### src/rtl/atmega_pcint.sv
// rtl/atmega_pcint.sv - pin-change interrupt controller for one 8-bit PIO group
//
// Synchronizes the port pins, detects qualifying edges on masked pins, latches
// a pending flag plus a snapshot of the pins, and requests an interrupt.
//
// Ports:
//   rst      async active-high reset
//   clk      rising-edge clock
//   addr     I/O bus address
//   wr, rd   single-cycle write strobe / read strobe
//   bus_in   write data
//   bus_out  combinational read data (0 unless a mapped register is read)
//   io_in    asynchronous pin levels
//   int_req  level interrupt request (PCIE & PCIF)
//   int_ack  one-cycle vector-fetch acknowledge, clears PCIF
`timescale 1ns/1ps
module atmega_pcint #(
  parameter int          BUS_ADDR_IO_LEN = 16,
  parameter int          PCICR_ADDR      = 0,
  parameter int          PCIFR_ADDR      = 1,
  parameter int          PCMSK_ADDR      = 2,
  parameter int          PCEDG_ADDR      = 3,
  parameter int          PCCAP_ADDR      = 4,
  parameter logic [7:0]  PINMASK         = 8'hFF
) (
  input  logic                       rst,
  input  logic                       clk,
  input  logic [BUS_ADDR_IO_LEN-1:0] addr,
  input  logic                       wr,
  input  logic                       rd,
  input  logic [7:0]                 bus_in,
  output logic [7:0]                 bus_out,
  input  logic [7:0]                 io_in,
  output logic                       int_req,
  input  logic                       int_ack
);

  localparam logic [BUS_ADDR_IO_LEN-1:0] L_PCICR = BUS_ADDR_IO_LEN'(PCICR_ADDR);
  localparam logic [BUS_ADDR_IO_LEN-1:0] L_PCIFR = BUS_ADDR_IO_LEN'(PCIFR_ADDR);
  localparam logic [BUS_ADDR_IO_LEN-1:0] L_PCMSK = BUS_ADDR_IO_LEN'(PCMSK_ADDR);
  localparam logic [BUS_ADDR_IO_LEN-1:0] L_PCEDG = BUS_ADDR_IO_LEN'(PCEDG_ADDR);
  localparam logic [BUS_ADDR_IO_LEN-1:0] L_PCCAP = BUS_ADDR_IO_LEN'(PCCAP_ADDR);

  typedef enum logic {IDLE = 1'b0, PEND = 1'b1} state_t;

  state_t     r_state;
  logic       r_pcie;
  logic [7:0] r_pcmsk;
  logic [7:0] r_pcedg;
  logic [7:0] r_pccap;
  logic [7:0] r_s1;
  logic [7:0] r_s2;
  logic [7:0] r_prev;
  logic [1:0] r_arm_cnt;
  logic       r_armed;

  logic [7:0] w_edge;
  logic       w_hit;
  logic       w_clr;

  // Two-flop synchronizer plus one history stage for change detection.
  always_ff @(posedge clk or posedge rst) begin
    if (rst) begin
      r_s1   <= 8'h00;
      r_s2   <= 8'h00;
      r_prev <= 8'h00;
    end else begin
      r_s1   <= io_in;
      r_s2   <= r_s1;
      r_prev <= r_s2;
    end
  end

  // Detection stays off until the pipeline holds real pin samples, so the
  // zero reset contents cannot masquerade as an edge.
  always_ff @(posedge clk or posedge rst) begin
    if (rst) begin
      r_arm_cnt <= 2'd0;
      r_armed   <= 1'b0;
    end else if (!r_armed) begin
      if (r_arm_cnt == 2'd2) r_armed <= 1'b1;
      else                   r_arm_cnt <= r_arm_cnt + 2'd1;
    end
  end

  assign w_edge = {8{r_armed}} & PINMASK & r_pcmsk & (r_s2 ^ r_prev) & (~r_pcedg | r_s2);
  assign w_hit  = |w_edge;
  assign w_clr  = int_ack | (wr & (addr == L_PCIFR) & bus_in[0]);

  // Configuration registers.
  always_ff @(posedge clk or posedge rst) begin
    if (rst) begin
      r_pcie  <= 1'b0;
      r_pcmsk <= 8'h00;
      r_pcedg <= 8'h00;
    end else if (wr) begin
      if (addr == L_PCICR) r_pcie  <= bus_in[0];
      if (addr == L_PCMSK) r_pcmsk <= bus_in & PINMASK;
      if (addr == L_PCEDG) r_pcedg <= bus_in & PINMASK;
    end
  end

  // Flag FSM. A hit beats a simultaneous clear; a hit while already pending
  // keeps the first snapshot unless the same cycle also clears it.
  always_ff @(posedge clk or posedge rst) begin
    if (rst) begin
      r_state <= IDLE;
      r_pccap <= 8'h00;
    end else begin
      case (r_state)
        IDLE: begin
          if (w_hit) begin
            r_state <= PEND;
            r_pccap <= r_s2 & PINMASK;
          end
        end
        PEND: begin
          if (w_hit && w_clr) r_pccap <= r_s2 & PINMASK;
          else if (w_clr)     r_state <= IDLE;
        end
        default: r_state <= IDLE;
      endcase
    end
  end

  assign int_req = r_pcie & (r_state == PEND);

  always_comb begin
    bus_out = 8'h00;
    if (rd && !rst) begin
      case (addr)
        L_PCICR: bus_out = {7'b0, r_pcie};
        L_PCIFR: bus_out = {7'b0, r_state == PEND};
        L_PCMSK: bus_out = r_pcmsk;
        L_PCEDG: bus_out = r_pcedg;
        L_PCCAP: bus_out = r_pccap;
        default: bus_out = 8'h00;
      endcase
    end
  end

endmodule

### config.mk
export PLATFORM = ihp-sg13g2
export DESIGN_NAME = atmega_pcint
export DESIGN_NICKNAME = d
export VERILOG_FILES = /design/src/rtl/atmega_pcint.sv
export SDC_FILE = /design/constraint.sdc
export NUM_CORES = 1
export LEC_CHECK = 0
export BUFFER_PORTS_ARGS = -buffer_cell sg13g2_buf_1
export CAP_MARGIN = 20
export CORE_MARGIN = 20
export CORE_UTILIZATION = 60
export CTS_BUF_LIST = sg13g2_buf_4
export CTS_CLUSTER_SIZE = 8
export DETAILED_ROUTE_END_ITERATION = 16
export GPL_TIMING_DRIVEN = 0
export HOLD_SLACK_MARGIN = 0.1
export PLACE_DENSITY_LB_ADDON = 0.1
export SKIP_LAST_GASP = 1
export SYNTH_ARGS = -nofsm -noshare
export SYNTH_HDL_FRONTEND = slang
export SYNTH_SLANG_ARGS = --single-unit
### constraint.sdc
create_clock -name clk -period 3.51 [get_ports clk]
set_input_delay 0.351 -clock clk [delete_from_list [all_inputs] [get_ports clk]]
set_output_delay 0.351 -clock clk [all_outputs]
set_load 0.01 [all_outputs]
==> qor.log, run 1 <==
[status] status finished, final reports clean
[clock_network] Post-CTS Hold Fix Bufs 0
[timing] RSZ-0062 raised after global routing false
[route] post-detailed-route wirelength per cell 28.8 µm
[yosys] Syn Inst Count 182
[placement] RePlAce Congestion 0.534
[placement] half-perimeter wire length after placement 5.44 mm
[layout] fraction of layout instances using a drive strength above 1 6.07%
[critical_path] CP Capture Type primary output
[critical_path] CP required 3160 ps
[clock_network] clock sinks 53
[timing] Final min period 2070 ps
[timing] transition time at the pin with the least slew margin 476 ps
[yosys] ys flop type sg13g2_dfrbpq_1
[yosys] share of synthesized area occupied by flip-flops and latches 63.7%
[route] total DRC errors in the routed layout 0
[layout] ant diodes 0
[pwr] worst ir drop on vdd 4.36 mV
[floorplan] number of top-level design ports 46
[floorplan] total core area 6520 µm²
[timing] number of max-fanout violations in the final report 0
[layout] most frequent cells in the layout sg13g2_buf_1 (56), sg13g2_dfrbpq_1 (53), sg13g2_mux2_1 (25), sg13g2_nand2_1 (17), sg13g2_nand2b_1 (15)
[critical_path] Crit Path Category in -> out
[timing] hold violation count in the final report 0
[route] antenna violation net count after detailed routing 0
[grt] vias in the first global route 1622
[yosys] warning count from the yosys run 1
[floorplan] placement row count 21
[yosys] Unique masters post-synth 27
[pwr] P_leak 142 nW
[critical_path] signal arrival time at the worst endpoint 1720 ps
[route] per-cell via count in the routed design 6.34
[layout] multi-input logic area 1410 µm²
[clock_network] cells resized by post-CTS repair 0
[timing] Final setup viols 0
[critical_path] CP Launch Type primary input
[layout] sequential cell area 2600 µm²
[timing] Max Fclk 483 MHz
[timing] final-report max-slew violation count 0
[yosys] total of flip-flops plus latches after synthesis 53
[timing] Fin Setup TNS 0 ps
[pwr] power density over the cells 232 nW/µm²
[layout] most common cell after layout, fill and taps aside sg13g2_buf_1
[floorplan] Die Ht 122 µm
[clock_network] count of H-tree levels built during CTS 3
[layout] Filler Cell Count 294
[route] post-detailed-routing wire length 7.12 mm
[yosys] proportion of netlist area held by the largest area contributor 63.7%
[route] initial drt markers 48
[critical_path] critical path peak fanout 8
[floorplan] DIE AREA 15000 µm²
[route] count of vias placed by the detailed router 1566
[clock_network] clock buffer count from CTS 9
[timing] relative slew slack 81.0%
[yosys] top area cells in the synthesized netlist sg13g2_dfrbpq_1 (64%), sg13g2_mux2_1 (11%), sg13g2_nand2b_1 (3.3%)
[layout] # nets final 283
[yosys] Netlist Area Pre-Place 4080 µm²
[floorplan] Well Taps 0
[grt] maximum number of pins on one net before global-route repair 9
[timing] Worst Skew 6.21 ps
[placement] # port buffers 45
[floorplan] effective utilization at floorplan 62.6%
[grt] initial antenna violation count 0
[grt] aggregate global-route resource usage 6.65%
[clock_network] latest clock arrival within the worst-skew pair 230 ps
[job] number of maximum-capacitance constraint violations 0
[grt] global-route congestion overflow total 0
[layout] area added between synthesis and finish 13.0%
[clock_network] cell at the root of the clock tree sg13g2_buf_4
[clock_network] maximum clock insertion buffer count 2
[route] Pre-antenna DRT Iters 4
[yosys] Synthesized Nets 219
[layout] core occupancy in the finished layout 70.8%
[timing] part of the cycle the worst path needs 59.0%
[clock_network] clock-pin slew reported for the worst setup and hold paths after clock tree synthesis 50 ps
[floorplan] horizontal extent of the die 122 µm
[grt] first-pass GRT wire length 11.1 mm
[clock_network] post-CTS setup-driven buffer insertion count 0
[yosys] Yosys top cell by area sg13g2_dfrbpq_1
[clock_network] CTS tree built
[worst_hold_path] Worst Hold Class in -> reg
[yosys] mean cell area of the mapped netlist 22.4 µm²
state kept, by name (all words and copies together), names as in the netlist:
name and count:
r_state 1, r_pccap 8, r_arm_cnt 2, r_s1 8, r_armed 1, r_s2 8, r_pcmsk 8, r_prev 8
r_pcedg 8, r_pcie 1
worst paths after layout:
kind | startpoint | end | slack (ps) | depth (start not counted)
max | rst | bus_out[6] | 1440 | 10
min | io_in[4] | r_s1[4] | 190 | 1
max reg2reg | r_s2[6] | r_pccap[7] | 2220 | 6
min reg2reg | r_s1[6] | r_s2[6] | 200 | 0
max in group asynchronous | rst | r_pcmsk[2] | 2230 | 6
min in group asynchronous | rst | r_state | 480 | 3
synth_stat cells (all sizes together) (4+ instances only):
master  number
dfrbpq      53
a22oi        7
nand2b      15
and4         4
nand2       18
nor3         4
inv          6
o21ai       14
nor4         5
nand3b       8
buf          4
mux2        25
kinds of logic after synthesis:
logic type / share of synthesized area (%)
simple gates: 16.8
compound gates: 6.40
flops: 63.7
buf+inv: 1.69
xor+xnor: 0.356
mux: 11.1
power breakdown:
part	total, mW	internal, mW	switching, mW
combinational	0.0291	0.0124	0.0167
sequential	0.822	0.817	0.00516
clock	0.219	0.0971	0.122
total	1.07	0.926	0.144
critical path: stages:
cell            delay (ps)
sg13g2_buf_1            50
sg13g2_inv_1            30
sg13g2_buf_1           150
sg13g2_buf_1           240
sg13g2_and4_1          240
sg13g2_and4_1          180
sg13g2_buf_1           190
sg13g2_a22oi_1         120
sg13g2_nand2_1          50
sg13g2_buf_1           110
through the flow:
step / power (mW) / hold WS, ps / instances / worst slack (ps) / cell area [µm²]
after floorplan: 0.844 / 184 / 182 / 1250 / 4080
after global placement: 0.858 / 184 / 227 / 737 / 4410
after detailed placement: 0.861 / 184 / 235 / 1420 / 4460
after CTS: 1.07 / 191 / 247 / 1410 / 4610
after global routing: 1.10 / 177 / 247 / 1300 / 4610
final: 1.07 / 194 / 247 / 1440 / 4610
cell type report:
class | instances | share of cell area [%]
clock inverters | 3 | 0.354
multi-input cells | 119 | 30.7
inverters | 6 | 0.708
clock buffers | 9 | 2.83
repair buffers | 53 | 8.34
flip-flops and latches | 53 | 56.3
plain buffers | 4 | 0.787
metal layers:
| metal | global-route usage (%) | routed length [µm] |
|---|---|---|
| Metal5 | 0 | 0 |
| Metal4 | 0 | 107 |
| Metal2 | 17.4 | 3940 |
| Metal3 | 10.2 | 3060 |
(Power assumes the default switching activity.)
==> run 2, diff against run 1 <==
Settings changed: CORE_UTILIZATION 60 to 50.
Clock period 3.51 ns to 1.87 ns, I/O delays scaled along.
==> run 2 against run 1 <==
First-iteration DRC count decreased by 25%. Sequential power increased by 87%. Utilization decreased by 10 points. Highest routed layer unchanged. Final cell count increased by 2.4%. Largest power group unchanged. Routed wire length increased by 2.7%.
==> qor.log, run 2 (same netlist as run 1, synthesis figures left out) <==
[critical_path] signal arrival time at the worst endpoint 1550 ps [-170 ps]
[route] count of vias placed by the detailed router 1560 [-0.38%]
[route] per-cell via count in the routed design 6.17 [-2.7%]
[floorplan] number of top-level design ports 46 [unchanged]
[clock_network] latest clock arrival within the worst-skew pair 230 ps [about the same]
[timing] relative slew slack 81.2% [+0.21 points]
[floorplan] horizontal extent of the die 130 µm [+6.4%]
[grt] initial antenna violation count 0 [unchanged]
[pwr] worst ir drop on vdd 4.00 mV [-8.3%]
[timing] part of the cycle the worst path needs 93.1%
[layout] Cell Count, Final, Fillers Out 253 [+2.4%]
[pwr] Seq pwr share 76.0% [-0.8 points]
[worst_hold_path] Worst Hold Class in -> reg
[critical_path] Max stage delay cell, worst path sg13g2_and4_1
[timing] Final min period 1740 ps
[route] post-detailed-route wirelength per cell 28.9 µm [+0.22%]
[timing] Post-Route Hold Slack 158 ps [-36.1 ps]
[critical_path] buffers plus inverters on the worst setup path 6 [unchanged]
[pwr] Net Sw Frac 13.9% [+0.43 points]
[timing] transition time at the pin with the least slew margin 471 ps [-5.21 ps]
[placement] total placed cells including tap cells 236 [+0.43%]
[route] antenna violation net count after detailed routing 0 [unchanged]
[clock_network] clock buffer count from CTS 9 [unchanged]
[pwr] power density over the cells 429 nW/µm² [+85%]
[timing] Max Fclk 574 MHz
[grt] global-route congestion overflow total 0 [unchanged]
[critical_path] cell repeated most along the worst path sg13g2_buf_1
[floorplan] Die Ht 130 µm [+6.4%]
[clock_network] cell at the root of the clock tree sg13g2_buf_4
[layout] ant diodes 0 [unchanged]
[critical_path] cell family with most CP delay buffers and inverters
[floorplan] Well Taps 0 [unchanged]
[grt] first-pass GRT wire length 11.4 mm [+2.3%]
[critical_path] worst-path cell chain buf_1, inv_2, buf_1, buf_1, buf_2, and4_1, and4_1, a22oi_1, nand2_1, buf_1
[timing] Worst Skew 4.77 ps [-1.43 ps]
[layout] fraction of layout instances using a drive strength above 1 6.72% [+0.65 points]
[timing] hold violation count in the final report 0 [unchanged]
[floorplan] effective utilization at floorplan 52.3% [-10 points]
[layout] most frequent cells in the layout sg13g2_buf_1 (53), sg13g2_dfrbpq_1 (53), sg13g2_mux2_1 (25), sg13g2_nand2_1 (17), sg13g2_nand2b_1 (15)
[pwr] combinational share of power 3.2% [+0.5 points]
[grt] vias in the first global route 1638 [+0.99%]
[clock_network] CTS tree built
[placement] # port buffers 45 [unchanged]
[pwr] portion of total power attributed to the clock network 20.8% [+0.3 points]
[route] post-detailed-routing wire length 7.30 mm [+2.7%]
[layout] area added between synthesis and finish 16.0%
[route] initial drt markers 36 [-25%]
[pwr] internal power of the cells 1.75 mW [+89%]
[critical_path] CP required 1680 ps [-1480 ps]
[status] status finished, final reports clean
[clock_network] count of H-tree levels built during CTS 3 [unchanged]
[placement] RePlAce Congestion 0.496 [-7.2%]
[pwr] switching power summed over all nets 281 µW [+96%]
[floorplan] DIE AREA 17000 µm² [+13%]
[layout] # nets final 289 [+2.1%]
[critical_path] Crit Path Category in -> out
[timing] Final setup viols 0 [unchanged]
[clock_network] clock sinks 53 [unchanged]
[critical_path] highest cell delay on the worst timing path 320 ps [+80 ps]
[critical_path] CP Launch Type primary input
[floorplan] total core area 7800 µm² [+20%]
[grt] maximum number of pins on one net before global-route repair 9 [unchanged]
[route] total DRC errors in the routed layout 0 [unchanged]
[pwr] P_leak 217 nW [+53%]
[clock_network] maximum clock insertion buffer count 2 [unchanged]
[timing] RSZ-0062 raised after global routing false
[critical_path] critical path peak fanout 8 [unchanged]
[grt] aggregate global-route resource usage 6.08% [-0.57 points]
[placement] half-perimeter wire length after placement 5.56 mm [+2.1%]
[timing] number of max-fanout violations in the final report 0 [unchanged]
[job] number of maximum-capacitance constraint violations 0 [unchanged]
[critical_path] CP Capture Type primary output
[floorplan] placement row count 23 [+9.5%]
[route] Pre-antenna DRT Iters 4 [unchanged]
[timing] final-report max-slew violation count 0 [unchanged]
[clock_network] clock-pin slew reported for the worst setup and hold paths after clock tree synthesis 50 ps [about the same]
run 2: changes by cell type in the layout (fill, tap and decap cells not counted):
cell | before | now
sg13g2_dlygate4sd3_1 | 0 | 8
sg13g2_buf_1 | 56 | 53
sg13g2_buf_2 | 0 | 1
sg13g2_inv_1 | 9 | 8
sg13g2_inv_2 | 0 | 1
run 2: path summary, 6_finish.rpt:
check / startpoint / endpoint / slack (ps) / cells after the start
setup / recovery: rst / bus_out[2] / 130 / 10
hold / removal: bus_in[1] / r_pcedg[1] / 160 / 2
setup reg to reg: r_s2[4] / r_pccap[4] / 670 / 6
hold reg to reg: r_s1[0] / r_s2[0] / 200 / 0
max in group asynchronous: rst / r_prev[2] / 870 / 6
min in group asynchronous: rst / r_state / 440 / 4
run 2: area by class of cell:
class	instances	area, µm²
clock inverters	3	16.3
multi-input cells	119	1410
repair buffers	62	524
fillers	392	3070
clock buffers	9	131
inverters	6	34.5
flip-flops and latches	53	2600
plain buffers	1	14.5
run 2: power by group through the flow:
stage               registers, mW  logic (mW)  clock network [mW]
global route                 1.54      0.0718               0.462
global placement             1.56      0.0479                   0
detailed placement           1.56      0.0558                   0
CTS                          1.54      0.0661               0.431
floorplan                    1.56      0.0235                   0
finish                       1.54      0.0657               0.422
run 2: metrics by stage:
| step | setup WS [ps] | util, % | TNS [ps] | instance area, µm² | total power, mW |
|---|---|---|---|---|---|
| after floorplan | 392 | - | 0 | 4080 | 1.58 |
| after global placement | -53.9 | 56.5 | -296 | 4410 | 1.61 |
| after detailed placement | -17.5 | 57.3 | -46.1 | 4470 | 1.62 |
| after CTS | 73.9 | 60.9 | 0 | 4750 | 2.04 |
| after global routing | 14.6 | 60.6 | 0 | 4730 | 2.08 |
| final | 129 | 60.6 | 0 | 4730 | 2.03 |
run 2: metal layers:
layer / routed length [µm] / track usage [%]
Metal4: 152 / 0
Metal5: 0 / 0
Metal2: 4220 / 16.6
Metal3: 2930 / 8.75
run 2: what timing repair did:
item                                    CTS  global route
gates resized for setup                   1             0
setup buffers                             0             0
endpoints found under the setup margin    5             2
endpoints found under the hold margin     8             0
hold buffers                              8             0
